$ cat src/rtl/inst_fetch_pkg.sv
// Shared fetch/decode constants: NOP encoding, reset PC default, opcodes and the JAL immediate decoder.
package inst_fetch_pkg;

  localparam logic [31:0] NOP_INST         = 32'h0000_0013;
  localparam logic [31:0] RESET_PC_DEFAULT = 32'h0000_0000;

  localparam logic [6:0] OPC_JAL    = 7'b110_1111;
  localparam logic [6:0] OPC_JALR   = 7'b110_0111;
  localparam logic [6:0] OPC_BRANCH = 7'b110_0011;
  localparam logic [6:0] OPC_AUIPC  = 7'b001_0111;

  typedef struct packed {
    logic [31:0] inst;
    logic [31:0] pc;
  } fetch_entry_t;

  function automatic logic [31:0] jal_imm(input logic [31:0] i);
    return {{12{i[31]}}, i[19:12], i[20], i[30:21], 1'b0};
  endfunction

endpackage

$ cat src/rtl/fetch_fifo.sv
// Synchronous DEPTH x WIDTH FIFO with single-cycle flush; head is visible combinationally on o_dout.
// Push while full is accepted only when a pop happens the same cycle; flush overrides push and pop.
module fetch_fifo #(
  parameter int DEPTH = 4,
  parameter int WIDTH = 32
) (
  input  logic                     clk,
  input  logic                     rst_n,
  input  logic                     i_flush,
  input  logic                     i_push,
  input  logic [WIDTH-1:0]         i_din,
  input  logic                     i_pop,
  output logic [WIDTH-1:0]         o_dout,
  output logic                     o_full,
  output logic                     o_empty,
  output logic [$clog2(DEPTH):0]   o_count
);

  localparam int AW = $clog2(DEPTH);
  localparam logic [AW:0] FULL_CNT = (AW+1)'(DEPTH);

  logic [WIDTH-1:0] r_mem [DEPTH];
  logic [AW-1:0]    r_wptr;
  logic [AW-1:0]    r_rptr;
  logic [AW:0]      r_count;
  logic             w_push;
  logic             w_pop;

  assign o_empty = (r_count == '0);
  assign o_full  = (r_count == FULL_CNT);
  assign o_count = r_count;
  assign o_dout  = r_mem[r_rptr];

  assign w_pop  = i_pop && !o_empty;
  assign w_push = i_push && (!o_full || w_pop);

  always_ff @(posedge clk or negedge rst_n) begin
    if (!rst_n) begin
      r_wptr  <= '0;
      r_rptr  <= '0;
      r_count <= '0;
    end else if (i_flush) begin
      r_wptr  <= '0;
      r_rptr  <= '0;
      r_count <= '0;
    end else begin
      if (w_push) r_wptr <= r_wptr + AW'(1);
      if (w_pop)  r_rptr <= r_rptr + AW'(1);
      r_count <= r_count + (AW+1)'(w_push) - (AW+1)'(w_pop);
    end
  end

  // Storage needs no reset: nothing reads an entry before it is written.
  always_ff @(posedge clk) begin
    if (w_push && !i_flush) r_mem[r_wptr] <= i_din;
  end

endmodule

$ cat src/rtl/inst_fetch.sv
// Sequential-PC fetch stage: credit-limited imem requests, in-order response queue, redirect flush.
// Head-of-queue to decode with zero added latency; optional JAL self-redirect under FETCH_JAL_PREDICT_EN.
module inst_fetch
  import inst_fetch_pkg::*;
#(
  parameter logic [31:0] RESET_PC = RESET_PC_DEFAULT,
  parameter int          DEPTH    = 4
) (
  input  logic        clk,
  input  logic        rst_n,
  output logic        imem_req,
  output logic [31:0] imem_addr,
  input  logic        imem_ready,
  input  logic        imem_rvalid,
  input  logic [31:0] imem_rdata,
  input  logic        redirect_valid,
  input  logic [31:0] redirect_pc,
  output logic        inst_valid,
  output logic [31:0] inst,
  output logic [31:0] inst_pc,
  input  logic        inst_ready
);

  localparam int CW = $clog2(DEPTH) + 1;
  localparam logic [CW:0] CREDITS = (CW+1)'(DEPTH);

  logic [31:0]   r_pc;
  logic [CW-1:0] r_outstanding;
  logic [CW-1:0] r_discard;

  fetch_entry_t  w_head;
  fetch_entry_t  w_q_din;
  logic          w_q_empty;
  logic          w_q_full;
  logic [CW-1:0] w_q_count;
  logic [31:0]   w_tag_pc;
  logic          w_tag_empty;
  logic          w_tag_full;
  logic [CW-1:0] w_tag_count;

  logic [CW:0]   w_inflight;
  logic          w_issue;
  logic          w_rsp_keep;
  logic          w_pop;
  logic          w_jal_take;
  logic [31:0]   w_jal_pc;
  logic          w_redir;
  logic [31:0]   w_next_pc;

  assign inst_valid = !w_q_empty;
  assign inst       = inst_valid ? w_head.inst : NOP_INST;
  assign inst_pc    = inst_valid ? w_head.pc : 32'h0;

`ifdef FETCH_JAL_PREDICT_EN
  assign w_jal_take = inst_valid && inst_ready && !redirect_valid && (inst[6:0] == OPC_JAL);
  assign w_jal_pc   = inst_pc + jal_imm(inst);
`else
  assign w_jal_take = 1'b0;
  assign w_jal_pc   = 32'h0;
`endif

  // External redirect beats a predicted JAL; either one flushes everything younger.
  assign w_redir   = redirect_valid || w_jal_take;
  assign w_next_pc = (redirect_valid ? redirect_pc : w_jal_pc) & 32'hFFFF_FFFC;

  // Credits cover both in-flight requests (including ones to be discarded) and queued entries.
  assign w_inflight = {1'b0, r_outstanding} + {1'b0, w_q_count};
  assign imem_req   = rst_n && !w_redir && (w_inflight < CREDITS);
  assign imem_addr  = r_pc;
  assign w_issue    = imem_req && imem_ready;

  assign w_rsp_keep = imem_rvalid && (r_discard == '0) && !w_redir;
  assign w_pop      = inst_valid && inst_ready && !w_redir;
  assign w_q_din    = '{inst: imem_rdata, pc: w_tag_pc};

  fetch_fifo #(.DEPTH(DEPTH), .WIDTH(64)) u_inst_q (
    .clk     (clk),
    .rst_n   (rst_n),
    .i_flush (w_redir),
    .i_push  (w_rsp_keep),
    .i_din   (w_q_din),
    .i_pop   (w_pop),
    .o_dout  (w_head),
    .o_full  (w_q_full),
    .o_empty (w_q_empty),
    .o_count (w_q_count)
  );

  fetch_fifo #(.DEPTH(DEPTH), .WIDTH(32)) u_tag_q (
    .clk     (clk),
    .rst_n   (rst_n),
    .i_flush (w_redir),
    .i_push  (w_issue),
    .i_din   (r_pc),
    .i_pop   (w_rsp_keep),
    .o_dout  (w_tag_pc),
    .o_full  (w_tag_full),
    .o_empty (w_tag_empty),
    .o_count (w_tag_count)
  );

  always_ff @(posedge clk or negedge rst_n) begin
    if (!rst_n) begin
      r_pc          <= RESET_PC;
      r_outstanding <= '0;
      r_discard     <= '0;
    end else begin
      r_outstanding <= r_outstanding + CW'(w_issue) - CW'(imem_rvalid);
      if (w_redir) begin
        // Every request still in flight after this edge belongs to the old path.
        r_pc      <= w_next_pc;
        r_discard <= r_outstanding - CW'(imem_rvalid);
      end else begin
        if (w_issue) r_pc <= r_pc + 32'd4;
        if (imem_rvalid && (r_discard != '0)) r_discard <= r_discard - CW'(1);
      end
    end
  end

  a_rvalid_outstanding: assert property (@(posedge clk) disable iff (!rst_n)
    imem_rvalid |-> (r_outstanding != '0));
  a_tag_present: assert property (@(posedge clk) disable iff (!rst_n)
    w_rsp_keep |-> !w_tag_empty);
  a_tag_no_overflow: assert property (@(posedge clk) disable iff (!rst_n)
    w_issue |-> !w_tag_full);
  a_tag_bounded: assert property (@(posedge clk) disable iff (!rst_n)
    w_tag_count <= r_outstanding);
  a_q_no_overflow: assert property (@(posedge clk) disable iff (!rst_n)
    w_rsp_keep |-> (!w_q_full || w_pop));

endmodule
$ cat config.mk
export PLATFORM = asap7
export DESIGN_NAME = inst_fetch
export DESIGN_NICKNAME = d
export VERILOG_FILES = /design/src/rtl/inst_fetch_pkg.sv /design/src/rtl/fetch_fifo.sv /design/src/rtl/inst_fetch.sv
export SDC_FILE = /design/constraint.sdc
export NUM_CORES = 1
export LEC_CHECK = 0
export ABC_AREA = 1
export ABC_CLOCK_PERIOD_IN_PS = 770
export BUFFER_PORTS_ARGS = -buffer_cell BUFx2_ASAP7_75t_R
export CAP_MARGIN = 10
export CORE_MARGIN = 3
export CORE_UTILIZATION = 45
export CORNER = BC
export DETAILED_ROUTE_END_ITERATION = 16
export GPL_TIMING_DRIVEN = 0
export PLACE_DENSITY_LB_ADDON = 0.05
export SYNTH_ARGS = -nofsm -noshare
export SYNTH_HDL_FRONTEND = slang
export SYNTH_HIERARCHICAL = 1
export SYNTH_MINIMUM_KEEP_SIZE = 0
export SYNTH_SLANG_ARGS = --single-unit
$ cat constraint.sdc
# times in ps, capacitances in fF
create_clock -name clk -period 770 [get_ports clk]
set_input_delay 38.5 -clock clk [delete_from_list [all_inputs] [get_ports clk]]
set_output_delay 38.5 -clock clk [all_outputs]
set_load 1 [all_outputs]
$ cat asap7_excerpts/config.mk
# From asap7/config.mk (excerpt)
# The design's config.mk overrides what is set with ?=.
export DONT_USE_CELLS          = *x1p*_ASAP7* *xp*_ASAP7*
export DONT_USE_CELLS          += SDF* ICG*
export PLACE_DENSITY ?= 0.60
export MIN_ROUTING_LAYER       ?= M2
export MIN_CLK_ROUTING_LAYER   ?= M4
export MAX_ROUTING_LAYER       ?= M7
$ cat asap7_excerpts/tech.lef
# From asap7/lef/asap7_tech_1x_201209.lef (excerpt)
LAYER M2
  TYPE ROUTING ;
  DIRECTION HORIZONTAL ;
  WIDTH 0.018 ;
  PITCH 0.045 0.036 ;
END M2
LAYER M3
  TYPE ROUTING ;
  DIRECTION VERTICAL ;
  PITCH 0.036 ;
  WIDTH 0.018 ;
END M3
LAYER M4
  TYPE ROUTING ;
  DIRECTION HORIZONTAL ;
  PITCH 0.048 ;
  WIDTH 0.024 ;
END M4
LAYER M5
  TYPE ROUTING ;
  DIRECTION VERTICAL ;
  PITCH 0.048 ;
  WIDTH 0.024 ;
END M5
LAYER M6
  TYPE ROUTING ;
  DIRECTION HORIZONTAL ;
  PITCH 0.064 ;
  WIDTH 0.032 ;
END M6
LAYER M7
  TYPE ROUTING ;
  DIRECTION VERTICAL ;
  PITCH 0.064 ;
  WIDTH 0.032 ;
  TYPE ROUTING ;
  DIRECTION VERTICAL ;
END M7
# From asap7/lef/asap7sc7p5t_28_R_1x_220121a.lef (excerpt)
SITE asap7sc7p5t
  CLASS CORE ;
  SIZE 0.054 BY 0.270 ;
END asap7sc7p5t
$ cat asap7_excerpts/setRC.tcl
# From asap7/setRC.tcl (excerpt)
# Resistance in kohm and capacitance in fF, per um of wire. Final timing uses extracted values instead.
set_layer_rc -layer M2 -resistance 4.62311E-02 -capacitance 1.84542E-01
set_layer_rc -layer M3 -resistance 3.63251E-02 -capacitance 1.53955E-01
set_layer_rc -layer M4 -resistance 2.03083E-02 -capacitance 1.89434E-01
set_layer_rc -layer M5 -resistance 1.93005E-02 -capacitance 1.71593E-01
set_layer_rc -layer M6 -resistance 1.18619E-02 -capacitance 1.76146E-01
set_layer_rc -layer M7 -resistance 1.25311E-02 -capacitance 1.47030E-01
set_wire_rc -signal -resistance 3.23151E-02 -capacitance 1.73323E-01
set_wire_rc -clock -resistance 5.13971E-02 -capacitance 1.44549E-01
$ cat asap7_excerpts/cells.lib
/* Excerpt of the cell library that the flow read, with its values unchanged. Cells: for some kinds
   of gate, the type with the most instances after synthesis of run 1. It also covers part of the
   worst setup path after synthesis of run 1. Delay tables are given for some arcs of that path, cut
   to the rows and columns near its slews and loads. Of an arc's conditions, only those that set its
   delay on the path are kept. Units and nominal conditions, the same in each file, are given once.
   Everything else is left out. */
/* asap7/lib/NLDM/asap7sc7p5t_AO_RVT_FF_nldm_211120.lib.gz */
library (asap7sc7p5t_AO_RVT_FF_nldm_211120) {
  delay_model : table_lookup;
  capacitive_load_unit (1,ff);
  leakage_power_unit : "1pW";
  time_unit : "1ps";
  voltage_unit : "1V";
  nom_temperature : 0;
  nom_voltage : 0.77;
  operating_conditions (PVT_0P77V_0C) {
    process : 1;
    temperature : 0;
    voltage : 0.77;
  }
  lu_table_template (delay_template_7x7_x1) {
    variable_1 : input_net_transition;
    variable_2 : total_output_net_capacitance;
  }
  cell (AO21x1_ASAP7_75t_R) {
    area : 0.08748;
    leakage_power () {
      value : 82.0151;
    }
    pin (Y) {
      direction : output;
      function : "(A1 * A2) + (B)";
    }
    pin (A1) {
      direction : input;
      capacitance : 0.620008;
    }
    pin (A2) {
      direction : input;
      capacitance : 0.634173;
    }
    pin (B) {
      direction : input;
      capacitance : 0.634463;
    }
  }
  cell (AOI21x1_ASAP7_75t_R) {
    area : 0.11664;
    pin (Y) {
      direction : output;
      function : "(!A1 * !B) + (!A2 * !B)";
      timing () {
        related_pin : "B";
        timing_sense : negative_unate;
        timing_type : combinational;
        when : "(A1 * !A2)";
        cell_rise (delay_template_7x7_x1) {
          index_1 ("5, 10, 20, 40");
          index_2 ("0.36, 0.72, 1.44");
          values ( \
            "6.58224, 7.57425, 9.47029", \
            "8.05003, 9.04459, 10.9626", \
            "10.1169, 11.4443, 13.8547", \
            "12.9424, 14.6526, 17.8209" \
          );
        }
      }
    }
    pin (A1) {
      direction : input;
      capacitance : 1.23979;
    }
    pin (A2) {
      direction : input;
      capacitance : 1.08977;
    }
    pin (B) {
      direction : input;
      capacitance : 1.24162;
    }
  }
}
/* asap7/lib/NLDM/asap7sc7p5t_INVBUF_RVT_FF_nldm_220122.lib.gz */
library (asap7sc7p5t_INVBUF_RVT_FF_nldm_211120) {
  lu_table_template (delay_template_7x7_x1) {
    variable_1 : input_net_transition;
    variable_2 : total_output_net_capacitance;
  }
  cell (INVx1_ASAP7_75t_R) {
    area : 0.04374;
    pin (Y) {
      direction : output;
      function : "!A";
      timing () {
        related_pin : "A";
        timing_sense : negative_unate;
        timing_type : combinational;
        cell_rise (delay_template_7x7_x1) {
          index_1 ("5, 10, 20");
          index_2 ("0.72, 1.44");
          values ( \
            "5.14806, 7.10554", \
            "6.61307, 8.77241", \
            "8.68634, 11.5546" \
          );
        }
      }
    }
    pin (A) {
      direction : input;
      capacitance : 0.683716;
    }
  }
}
/* asap7/lib/NLDM/asap7sc7p5t_OA_RVT_FF_nldm_211120.lib.gz */
library (asap7sc7p5t_OA_RVT_FF_nldm_211120) {
  lu_table_template (delay_template_7x7_x1) {
    variable_1 : input_net_transition;
    variable_2 : total_output_net_capacitance;
  }
  cell (OAI21x1_ASAP7_75t_R) {
    area : 0.11664;
    pin (Y) {
      direction : output;
      function : "(!A1 * !A2) + (!B)";
      timing () {
        related_pin : "B";
        timing_sense : negative_unate;
        timing_type : combinational;
        when : "(!A1 * A2)";
        cell_rise (delay_template_7x7_x1) {
          index_1 ("5, 10, 20");
          index_2 ("0.72, 1.44, 2.88");
          values ( \
            "4.5153, 5.54415, 7.57303", \
            "5.77036, 7.0775, 9.24196", \
            "7.50921, 9.28714, 12.1151" \
          );
        }
      }
    }
    pin (A1) {
      direction : input;
      capacitance : 1.23921;
    }
    pin (A2) {
      direction : input;
      capacitance : 1.07892;
    }
    pin (B) {
      direction : input;
      capacitance : 1.37889;
    }
  }
}
/* asap7/lib/NLDM/asap7sc7p5t_SIMPLE_RVT_FF_nldm_211120.lib.gz */
library (asap7sc7p5t_SIMPLE_RVT_FF_nldm_250407) {
  lu_table_template (delay_template_7x7) {
    variable_1 : input_net_transition;
    variable_2 : total_output_net_capacitance;
  }
  cell (AND2x2_ASAP7_75t_R) {
    area : 0.08748;
    pin (Y) {
      direction : output;
      function : "(A * B)";
      timing () {
        related_pin : "B";
        timing_sense : positive_unate;
        timing_type : combinational;
        cell_rise (delay_template_7x7) {
          index_1 ("20, 40");
          index_2 ("1.44, 2.88");
          values ( \
            "18.674, 21.1732", \
            "22.2, 24.7497" \
          );
        }
      }
    }
    pin (A) {
      direction : input;
      capacitance : 0.565527;
    }
    pin (B) {
      direction : input;
      capacitance : 0.577011;
    }
  }
  cell (NAND2x1_ASAP7_75t_R) {
    area : 0.08748;
    cell_leakage_power : 73.0228;
    leakage_power () {
      value : 73.0228;
    }
    pin (Y) {
      direction : output;
      function : "(!A) + (!B)";
    }
    pin (A) {
      direction : input;
      capacitance : 1.07898;
    }
    pin (B) {
      direction : input;
      capacitance : 1.08055;
    }
  }
  cell (XOR2x2_ASAP7_75t_R) {
    area : 0.16038;
    pin (Y) {
      direction : output;
      function : "(A * !B) + (!A * B)";
      timing () {
        related_pin : "A";
        timing_sense : non_unate;
        timing_type : combinational;
        cell_fall (delay_template_7x7) {
          index_1 ("5, 10, 20, 40");
          index_2 ("1.44, 2.88, 5.76");
          values ( \
            "18.7489, 21.3266, 25.5636", \
            "20.2846, 22.86, 27.0952", \
            "23.4707, 26.0325, 30.2648", \
            "28.8609, 31.5017, 35.8033" \
          );
        }
      }
    }
    pin (A) {
      direction : input;
      capacitance : 0.995826;
    }
    pin (B) {
      direction : input;
      capacitance : 1.08174;
    }
  }
}
/* asap7/lib/NLDM/asap7sc7p5t_SEQ_RVT_FF_nldm_220123.lib */
library (asap7sc7p5t_SEQ_RVT_FF_nldm_220123) {
  lu_table_template (delay_template_7x7) {
    variable_1 : input_net_transition;
    variable_2 : total_output_net_capacitance;
  }
  cell (DFFASRHQNx1_ASAP7_75t_R) {
    area : 0.37908;
    pin (QN) {
      direction : output;
      function : "IQN";
      timing () {
        related_pin : "CLK";
        timing_sense : non_unate;
        timing_type : rising_edge;
        cell_rise (delay_template_7x7) {
          index_1 ("5, 10");
          index_2 ("5.76, 11.52");
          values ( \
            "55.9834, 72.4464", \
            "57.5094, 74.0094" \
          );
        }
      }
    }
    pin (CLK) {
      direction : input;
      capacitance : 0.503152;
    }
    pin (D) {
      direction : input;
      capacitance : 0.623429;
    }
    pin (RESETN) {
      direction : input;
      capacitance : 0.802909;
    }
    pin (SETN) {
      direction : input;
      capacitance : 1.16446;
    }
    ff (IQN,IQNN) {
      clear : "!SETN";
      clocked_on : "CLK";
      next_state : "!D";
      preset : "!RESETN";
    }
  }
  cell (DFFHQNx1_ASAP7_75t_R) {
    area : 0.2916;
    leakage_power () {
      value : 150.698;
    }
    pin (QN) {
      direction : output;
      function : "IQN";
    }
    pin (CLK) {
      direction : input;
      capacitance : 0.52201;
    }
    pin (D) {
      direction : input;
      capacitance : 0.62135;
    }
    ff (IQN,IQNN) {
      clocked_on : "CLK";
      next_state : "!D";
    }
  }
}
# Cells and area after synthesis of run 1, for the excerpt's cell types
[synth_cells_by_type]
columns = ["cell", "n", "area_um2"]
rows = [
  ["AO21x1", 400, 34.992],
  ["NAND2x1", 399, 34.905],
  ["DFFHQNx1", 384, 111.974],
  ["INVx1", 163, 7.130],
  ["AOI21x1", 149, 17.379],
  ["AND2x2", 93, 8.136],
  ["DFFASRHQNx1", 50, 18.954],
  ["OAI21x1", 36, 4.199],
  ["XOR2x2", 18, 2.887],
  ["other types (29)", 786, 76.283],
  ["all cells", 2478, 316.838],
]

# Cell delays on the worst setup path before layout of run 1
# Ideal clock, no wire load.
[synth_launch]
path_type = "flip-flop to flip-flop"
launch_clock_arrival_ps = 0.0
[synth_path_arcs]
columns = ["cell", "pins", "edges", "input_transition_ps", "load_fF", "cell_delay_ps", "out_arrival_ps"]
rows = [
  ["DFFASRHQNx1", "CLK to QN", "rise to rise", 0.0, 5.77, 54.5, 54.5],
  ["INVx1", "A to Y", "rise to fall", 43.9, 0.68, 9.4, 63.9],
  ["INVx1", "A to Y", "fall to rise", 12.2, 1.10, 8.3, 72.2],
  ["NOR2x1", "B to Y", "rise to fall", 10.1, 1.38, 8.9, 81.1],
  ["OAI21x1", "B to Y", "fall to rise", 16.3, 0.61, 6.6, 87.7],
  ["AND3x1", "B to Y", "rise to rise", 14.3, 1.33, 20.7, 108.4],
  ["BUFx6f", "A to Y", "rise to rise", 12.7, 7.46, 16.0, 124.4],
  ["NAND2x2", "B to Y", "rise to fall", 10.9, 7.38, 13.1, 137.6],
  ["INVx6", "A to Y", "fall to rise", 21.1, 12.12, 13.8, 151.3],
  ["BUFx12f", "A to Y", "rise to rise", 17.4, 12.79, 17.4, 168.7],
  ["INVx1", "A to Y", "rise to fall", 11.4, 1.82, 9.2, 177.8],
  ["AOI21x1", "B to Y", "fall to rise", 11.6, 1.33, 11.1, 189.0],
  ["BUFx6f", "A to Y", "rise to rise", 14.3, 11.13, 18.3, 207.2],
  ["XOR2x2", "A to Y", "rise to fall", 14.6, 2.18, 23.1, 230.3],
  ["NAND2x1", "B to Y", "fall to rise", 10.6, 1.65, 10.7, 241.0],
  ["FAx1", "CI to CON", "rise to fall", 17.2, 1.86, 19.4, 260.4],
  ["FAx1", "CON to SN", "fall to rise", 28.4, 0.58, 13.7, 274.1],
  ["AND2x2", "B to Y", "rise to rise", 24.1, 0.62, 18.0, 292.1],
]
[synth_path_end]
arrival_ps = 292.1
required_ps = 755.3
slack_ps = 463.3

==> run summary, run 1 <==
Global Route M3 Usage -> 0.171
Avg WL per Cell -> 2.39 µm
Worst reg2reg endpoint -> u_inst_q/o_count[1]
Worst EP arrival -> 415 ps
Cell count of the worst hold path -> 5
Final #Nets -> 2943
Status -> finished clean
Initial DRC Count -> 303
Crit path max-delay cell type -> DFFASRHQNx1
Delay-heaviest family, CP -> simple AND/OR/NAND/NOR gates
Count of cell types in the netlist -> 38
Global placer's final weighted congestion -> 0.561
Largest fanout on the critical path -> 9
Post-DP Area -> 338 µm²
Max transition margin -> 0.332
Post-synthesis simple-gate area fraction -> 0.233
Seq/Total Area, Yosys -> 0.413
Worst Path Required -> 825 ps
Clock skew -> 8.50 ps
Worst R2R Setup Slack -> 409 ps
Hold Fails Final Rpt -> 0
Crit path from -> u_inst_q/o_count[0]
Yosys Warn Count -> 34
WS Path Type -> register to register
Power density cells -> 7700 nW/µm²
Netlist Area Pre-Place -> 317 µm²
Most common cell after layout, fill and taps aside -> BUFx2
Clock Latency Late Sink -> 74 ps
First-pass iteration count of the detailed router -> 2
Final non-filler cell area -> 359 µm²
Finished Core Util -> 0.518
N_diodes -> 0
Min Clock Period, post-route -> 361 ps
Clk pin slew, worst setup/hold paths -> 16 ps
Pin count of the biggest net entering global routing -> 52
Syn avg cell area -> 0.128 µm²
Overall Global Routing Usage -> 0.0820
M4 Track Usage GR -> 0.0230
Largest family of logic cells by synthesized area -> compound AO/OA/AOI/OAI gates
Setup crit start kind -> register
Hold endpoint -> u_inst_q/r_mem[1][62]
HPWL Detailed -> 5490 µm
Post-synthesis adder-cell area fraction -> 0.00129
Initial Utilization -> 0.457
Die Width -> 32.5 µm
DRC Markers -> 0
Crit-path cells -> NAND2x2 > NOR2x1 > INVx1 > AND3x1 > INVx1 > AOI21x1 > XOR2x2 > NOR2x1 > FAx1 > NOR2x1
Most used routing layer -> M2
Vias -> 21674
Xor-xnor portion of the synthesized cell area -> 0.00962
Buffers on Ports -> 162
RSZ-0062 raised after global routing -> false
Fin. max-slew vios -> 0
Number of max-cap violations -> 0
DRT Wirelength -> 7480 µm
VDD IR max -> 3.89 mV
Core area -> 693 µm²
Setup_tns -> 0 ps
Die ar. -> 1060 µm²
Buffers plus inverters on the worst setup path -> 2
Share of cells above drive strength 1 -> 0.322
Total CTS buffers -> 24
Clock sink count -> 434
Fin crit share -> 0.469
CTS tree -> built
Syn-to-layout area delta -> 13.4%
Complex-gate fraction of the synthesized area -> 0.269
CP Depth -> 10
Number of global-route vias before repair -> 20331
Post-DRT Antenna Nets -> 0
Most common cell on crit path -> NOR2x1
R2r startpoint -> u_inst_q/o_count[0]
Peak Freq -> 2.77 GHz
Vias per cell -> 6.92
First-pass GRT wire length -> 11300 µm
Htree depth -> 1
Most frequent cells in the layout -> BUFx2, AO21x1, NAND2x1, DFFHQNx1
Worst-case clock buffer depth -> 3
Setup violators final -> 0
Hold/Removal Path Class -> input port to register
Synthesized flop and latch total -> 434
# rows -> 97
R2R cell count -> 10
Leakage Power -> 0.241 µW
Fillers -> 3746
Root Buffer -> BUFx8
Die height -> 32.5 µm
Grt M2 use -> 0.191
Post-Synthesis Cells -> 2478
Least-Margin Pin Slew -> 214 ps
I/O pins -> 168
Hold_sp -> imem_rdata[30]
Crit end category -> register
Final global-route overflow total -> 0
Crit-path max cell delay -> 61 ps
[logic make-up (layout without fill, tap and decap cells)]
kind of cell,Yosys count,after routing
flip-flops,434,434
XOR/XNOR,19,19
buffers and inverters,342,697
AO/OA/AOI/OAI,862,862
AND/OR/NAND/NOR,815,815
adder cells (fa/ha/maj),2,2
other,4,60
[synthesized netlist by cell type]
master,number,area share
AO21x1,400,0.11
NAND2x1,399,0.11
DFFHQNx1,384,0.35
NOR2x1,264,0.073
OA21x2,264,0.085
INVx1,163,0.023
AOI21x1,149,0.055
BUFx2,111,0.026
AND2x2,93,0.026
DFFASRHQNx1,50,0.060
BUFx3,42,0.012
OAI21x1,36,0.013
AND3x1,21,0.0058
XOR2x2,18,0.0091
BUFx6f,13,0.0060
AOI22x1,11,0.0051
NAND3x1,9,0.0046
BUFx12f,7,0.0058
NAND2x2,6,0.0028
NOR2x2,4,0.0018
OR2x2,4,0.0011
AND4x1,3,0.00097
BUFx4f,3,0.0011
NAND3x2,3,0.0028
OR3x1,3,0.00083
TIEHIx1,3,0.00041
AND2x4,2,0.00092
FAx1,2,0.0013
NOR3x1,2,0.0010
AO22x1,1,0.00041
AO32x1,1,0.00037
INVx2,1,0.00018
INVx4,1,0.00028
INVx6,1,0.00037
NOR3x2,1,0.00092
OR4x1,1,0.00032
TIELOx1,1,0.00014
XNOR2x2,1,0.00051
[sequential cells by signal (all words and copies together), names as in the netlist]
name / cells
imem_addr: 30
r_discard: 3
r_outstanding: 3
u_inst_q/o_count: 3
u_inst_q/r_mem: 256
u_inst_q/r_rptr: 2
u_inst_q/r_wptr: 2
u_tag_q/o_count: 3
u_tag_q/r_mem: 128
u_tag_q/r_rptr: 2
u_tag_q/r_wptr: 2
[layout make-up]
| cell class | instances | area (µm²) | share of cell area |
|---|---|---|---|
| tap | 243 | 7.09 | 0.0197 |
| timing repair buffer | 311 | 22.7 | 0.0631 |
| inverter | 166 | 7.39 | 0.0206 |
| sequential | 434 | 131 | 0.365 |
| clock inverter | 9 | 0.816 | 0.00227 |
| multi-input combinational | 1698 | 162 | 0.452 |
| tie | 60 | 2.62 | 0.00731 |
| clock buffer | 35 | 9.32 | 0.0259 |
| buffer | 176 | 15.8 | 0.0441 |
[routing by layer]
metal / part of all wire / routed length [µm]
M3: 0.49 / 3660
M6: 0 / 0
M4: 0.076 / 570
M7: 0 / 0
M5: 0.018 / 136
M2: 0.42 / 3110
[worst max-delay path by stage]
stage                            end  slack [ps]
6_report         u_inst_q/o_count[1]         409
5_1_grt        u_inst_q/r_mem[2][32]         389
4_1_cts          u_inst_q/o_count[1]         404
3_5_place_dp     u_tag_q/r_mem[2][6]         382
3_3_place_gp     u_tag_q/r_mem[2][5]         377
2_1_floorplan     u_tag_q/o_count[1]         463
[where the power goes]
group | switching (µW) | internal, µW | leakage, µW
clock network | 317 | 347 | 0.00982
logic | 411 | 461 | 0.173
registers | 110 | 1120 | 0.0584
[per-stage QoR]
stage	instances	power, µW	hold slack [ps]	worst slack (ps)
6_report	3132	2770	6.06	409
5_1_grt	3132	2850	2.53	389
4_1_cts	3131	2780	0.216	404
3_5_place_dp	2939	2120	35.6	382
3_3_place_gp	2939	2110	35.4	377
2_1_floorplan	2534	1990	21.6	463
[timing repair]
item | 4_1_cts | 5_1_grt
hold buffers | 148 | 1
setup buffers | 0 | 0
endpoints found under the hold margin | 172 | 2
gates resized for setup | 0 | 0
[worst min-delay path: stages]
cell and delay (ps):
BUFx2 10, BUFx2 12, BUFx2 15, NOR2x1 8
NOR2x1 6
(Power assumes the default switching activity.)
==> inputs of run 2 (changes only) <==
ABC_AREA = 0   (was 1)
ABC_CLOCK_PERIOD_IN_PS = 293   (was 770)
clock period = 293 ps   (was 770 ps; I/O delays follow)
==> run 2 against run 1 <==
Effect of this change:
- design area increased by 5.0%
- sequential share of layout area decreased by 1.7 points
- highest routed layer unchanged
- critical endpoint is now imem_addr[27]
- synthesized cell count increased by 7.4%
==> run summary, run 2 <==
Most frequent cells in the layout -> BUFx2, INVx1, AO21x1, DFFHQNx1, AO21x2
Combinational Power Share -> 0.250
Clock Latency Late Sink -> 76 ps
Max FFs per register -> 256
Final global-route overflow total -> 0
Number of global-route vias before repair -> 23324
Post-Synthesis Cells -> 2661
Tot Pwr -> 5960 µW
Multi-input logic area -> 150 µm²
Syn-to-layout area delta -> 17.1%
RSZ-0062 raised after global routing -> true
CTS tree -> built
Initial Utilization -> 0.456
Vias per cell -> 7.35
Root Buffer -> BUFx8
Worst Path Required -> 365 ps
DR WL M3 -> 4220 µm
Largest fanout on the critical path -> 7
Total CTS buffers -> 25
Clock power share -> 0.275
DRT Wirelength -> 8900 µm
N_diodes -> 0
Worst-case clock buffer depth -> 3
I/O pins -> 168
Hold/Removal Path Class -> input port to register
Min Clock Period, post-route -> 287 ps
Pre-CTS setup slack -> -104 ps
Most common cell on crit path -> BUFx2
Max transition margin -> 0.378
Pin count of the biggest net entering global routing -> 51
DRC Markers -> 0
Fin. max-slew vios -> 0
Internal Pwr Total -> 4320 µW
Final WS setup -> 6.06 ps
Sw power -> 1640 µW
Final Non-Filler Cells -> 3485
Clock skew -> 8.48 ps
Die Width -> 32.8 µm
Global placer's final weighted congestion -> 0.575
Die height -> 32.8 µm
WL M4 -> 882 µm
Vias -> 25619
Netlist Area Pre-Place -> 322 µm²
Die ar. -> 1070 µm²
Yosys Warn Count -> 34
HPWL Detailed -> 6460 µm
Setup violators final -> 0
Least-Margin Pin Slew -> 199 ps
Number of max-cap violations -> 0
Crit end category -> register
VDD IR max -> 7.45 mV
Crit path max-delay cell type -> DFFASRHQNx1
Core area -> 706 µm²
First-pass iteration count of the detailed router -> 4
Avg WL per Cell -> 2.55 µm
Power density cells -> 15800 nW/µm²
Buffers on Ports -> 162
Cells after DPL -> 3125
WS Path Type -> register to register
Clk pin slew, worst setup/hold paths -> 16 ps
Fin crit share -> 0.979
Leakage Power -> 0.264 µW
Setup crit start kind -> register
Share of cells above drive strength 1 -> 0.381
DRT M2 WL -> 3590 µm
Sw Ratio -> 0.276
Post-DRT Antenna Nets -> 0
Peak Freq -> 3.48 GHz
Crit-path max cell delay -> 63 ps
Fillers -> 4054
Sequential cell area -> 131 µm²
Most flop-heavy register -> u_inst_q/r_mem
Worst EP arrival -> 359 ps
Clock sink count -> 434
Crit-path cells -> OR5x2 > OR4x1 > OR4x2 > OR2x2 > AO32x1 > BUFx2 > AO21x2 > BUFx2
Most common cell after layout, fill and taps aside -> BUFx2
Final #Nets -> 3296
First-pass GRT wire length -> 13100 µm
Syn avg cell area -> 0.121 µm²
# rows -> 98
Htree depth -> 1
Initial DRC Count -> 468
Hold Fails Final Rpt -> 0
Overall Global Routing Usage -> 0.0951
Status -> finished clean
Sequential power share -> 0.475
-- run 2: cell types whose count changed in the layout (fill, tap and decap cells not counted), moves of 43 or more --
cell     before  now
BUFx2       424  576
OA211x2       0  107
OA21x2      264   43
AOI21x1     149   72
INVx1       163  444
AND3x1       21  200
BUFx3        42   85
AO21x2        0  202
AND4x1        3  102
NOR2x1      264  113
NAND2x1     399  104
-- run 2: per-layer routing --
metal,up-vias,part of all wire,GRT usage
M7,-,0,0
M6,0,0,0
M5,0,0.023,0.0154
M4,161,0.099,0.0244
M3,1479,0.47,0.194
M2,14069,0.40,0.227
M1,9910,-,-
-- run 2: path summary, 6_finish.rpt --
kind / slack [ps] / cells after the start / from / end
worst max-delay path: 6 / 8 / imem_addr[2] / imem_addr[27]
worst min-delay path: 5 / 6 / imem_rdata[3] / u_inst_q/r_mem[0][35]
worst max register to register: 6 / 8 / imem_addr[2] / imem_addr[27]
worst min register to register: 36 / 1 / u_tag_q/r_mem[0][4] / u_tag_q/r_mem[0][4]
max in group asynchronous: 227 / 4 / rst_n / u_inst_q/r_rptr[0]
min in group asynchronous: 10 / 4 / rst_n / imem_addr[16]
-- run 2: area by class of cell --
type	count	area share
Inverter	452	0.0531
Clock buffer	39	0.0237
Timing Repair Buffer	482	0.0940
Buffer	220	0.0574
Clock inverter	3	0.000541
Tap cell	246	0.0190
Multi-Input combinational cell	1548	0.398
Sequential cell	434	0.347
Timing Repair inverter	1	0.000155
Tie cell	60	0.00696
-- run 2: critical path: cells and delay by family, from the launching register on --
family,cells,cell delay (ps)
buffers and inverters,2,26
flip-flops,1,63
AO/OA/AOI/OAI,2,37
AND/OR/NAND/NOR,4,153
-- run 2: stage by stage --
| stage | instance area, µm² | setup TNS (ps) | hold slack (ps) | utilization |
|---|---|---|---|---|
| after floorplan | 325 | -799 | -2.25 | - |
| final | 377 | 0 | 5.20 | 0.535 |
| after global routing | 377 | -4.11 | 0.758 | 0.535 |
| after detailed placement | 344 | -24049 | 29.1 | 0.488 |
| after CTS | 377 | 0 | 0.593 | 0.534 |
| after global placement | 344 | -22958 | 28.5 | 0.488 |
-- run 2: repair_timing --
action	4_1_cts	5_1_grt
hold buffers	298	0
endpoints found under the hold margin	228	0
setup endpoints to repair	458	203
gates resized for setup	26	25
setup buffers	17	5
pin swaps	5	2
cloned	1	0
-- run 2: power groups by stage --
stage	Clock, µW	Combinational [µW]	Sequential (µW)
finish	1640	1490	2830
global route	1710	1560	2850
CTS	1650	1480	2840
detailed placement	0	1350	2920
global placement	0	1340	2910
floorplan	0	1120	2900
==> inputs of run 3 (changes only) <==
RECOVER_POWER = 100   (was unset)
==> run 3 against run 2 <==
Effect of this change:
- core utilization about the same
- flip-flop and latch count unchanged
- worst hold slack better by 0.22 ps
- combinational power about the same
- highest routed layer unchanged
- largest cell class unchanged
==> run summary, run 3 (same netlist as run 2, synthesis figures left out) <==
Crit path from -> imem_addr[2]
Most flop-heavy register -> u_inst_q/r_mem
Setup crit start kind -> register
Fin. max-slew vios -> 0
Combinational Power Share -> 0.250
Clock skew -> 8.21 ps
Final Non-Filler Cells -> 3485
Setup violators final -> 0
Die Width -> 32.8 µm
Htree depth -> 1
# rows -> 98
Crit-path cells -> OR5x2 > OR4x1 > OR4x2 > OR2x2 > AO32x1 > BUFx2 > AO21x2 > BUFx2
Worst-case clock buffer depth -> 3
Hold_sp -> imem_rdata[3]
Avg WL per Cell -> 2.55 µm
Fin crit share -> 0.979
Total CTS buffers -> 25
Post-DP Area -> 344 µm²
Worst Path Required -> 365 ps
Crit path max-delay cell type -> DFFASRHQNx1
Internal Pwr Total -> 4310 µW
Post-DRT Antenna Nets -> 0
WS Path Type -> register to register
Sw Ratio -> 0.276
Power density cells -> 15800 nW/µm²
Initial DRC Count -> 455
Worst EP arrival -> 359 ps
Crit end category -> register
Peak Freq -> 3.49 GHz
Cells after DPL -> 3125
Final #Nets -> 3296
Die ar. -> 1070 µm²
Die height -> 32.8 µm
Hold Fails Final Rpt -> 0
HPWL Detailed -> 6460 µm
Status -> finished clean
CTS tree -> built
Clock sink count -> 434
Clock power share -> 0.275
Delay-heaviest family, CP -> simple AND/OR/NAND/NOR gates
Vias -> 25539
Most common cell on crit path -> BUFx2
Root Buffer -> BUFx8
Overall Global Routing Usage -> 0.0951
Initial Utilization -> 0.456
Final non-filler cell area -> 377 µm²
N_diodes -> 0
Max transition margin -> 0.376
Sequential power share -> 0.475
I/O pins -> 168
Most frequent cells in the layout -> BUFx2, INVx1, AO21x1, DFFHQNx1, AO21x2
Share of cells above drive strength 1 -> 0.381
Sw power -> 1640 µW
Max FFs per register -> 256
RSZ-0062 raised after global routing -> true
VDD IR max -> 7.45 mV
Global placer's final weighted congestion -> 0.575
Least-Margin Pin Slew -> 200 ps
Buffers plus inverters on the worst setup path -> 2
First-pass iteration count of the detailed router -> 4
Hold/Removal Path Class -> input port to register
Core area -> 706 µm²
Most common cell after layout, fill and taps aside -> BUFx2
Clk pin slew, worst setup/hold paths -> 16 ps
Syn-to-layout area delta -> 17.1%
Largest fanout on the critical path -> 7
First-pass GRT wire length -> 13100 µm
Number of global-route vias before repair -> 23324
Buffers on Ports -> 162
Pin count of the biggest net entering global routing -> 51
Leakage Power -> 0.264 µW
Crit-path max cell delay -> 63 ps
R2r startpoint -> imem_addr[2]
Min Clock Period, post-route -> 287 ps
Clock Latency Late Sink -> 74 ps
Final global-route overflow total -> 0
DRT Wirelength -> 8900 µm
DRC Markers -> 0
Number of max-cap violations -> 0
Vias per cell -> 7.33
run 3: changes by cell type in the layout (fill, tap and decap cells not counted):
cell and change:
BUFx2 +2, BUFx3 -1, BUFx6f -1
run 3: power by group through the flow:
stage | combinational (µW) | clock (µW) | sequential [µW]
4_1_cts | 1480 | 1650 | 2840
6_report | 1490 | 1640 | 2830
3_3_place_gp | 1340 | 0 | 2910
5_1_grt | 1560 | 1710 | 2850
2_1_floorplan | 1120 | 0 | 2900
3_5_place_dp | 1350 | 0 | 2920
run 3: cell type report:
cell class	count	area [µm²]
tie	60	2.62
timing repair buffer	482	35.4
inverter	452	20.0
clock buffer	39	8.94
sequential	434	131
tap	246	7.17
timing repair inverter	1	0.0583
buffer	220	21.6
multi-input combinational	1548	150
fill	4053	329
clock inverter	3	0.204
run 3: metrics by stage:
step / total power, µW / utilization / setup WS [ps] / hold WS (ps) / TNS [ps]
6_report: 5960 / 0.534 / 6.06 / 5.42 / 0
3_3_place_gp: 4260 / 0.488 / -102 / 28.5 / -22958
2_1_floorplan: 4020 / - / -27.2 / -2.25 / -799
4_1_cts: 5960 / 0.534 / 0.429 / 0.593 / 0
5_1_grt: 6110 / 0.534 / -3.49 / 0.758 / -4.08
3_5_place_dp: 4270 / 0.488 / -104 / 29.1 / -24049
run 3: what timing repair did:
action | in CTS | in global routing
pin swaps | 5 | 2
hold buffers | 298 | 0
endpoints found under the setup margin | 458 | 203
cloned | 1 | 0
hold endpoints to repair | 228 | 0
resized for setup | 26 | 25
setup buffers | 17 | 5
run 3: final timing paths:
path	cells after the start	slack, ps	end
worst max-delay path	8	6	imem_addr[27]
worst min register to register	1	36	u_tag_q/r_mem[0][4]
max in group asynchronous	4	227	u_inst_q/r_rptr[0]
worst min-delay path	6	5	u_inst_q/r_mem[0][35]
min in group asynchronous	4	10	imem_addr[16]
worst max register to register	8	6	imem_addr[27]
run 3: worst min-delay path, stage by stage:
cell	delay [ps]
BUFx2	10
BUFx2	12
BUFx2	12
BUFx2	15
AND3x1	12
AO21x1	12
run 3: routing by layer:
layer,vias to the layer above,wire (µm),global-route usage
M2,14032,3590,0.227
M4,156,876,0.0244
M5,0,208,0.0154
M3,1441,4220,0.194
M1,9910,-,-
M6,0,0,0
M7,-,0,0
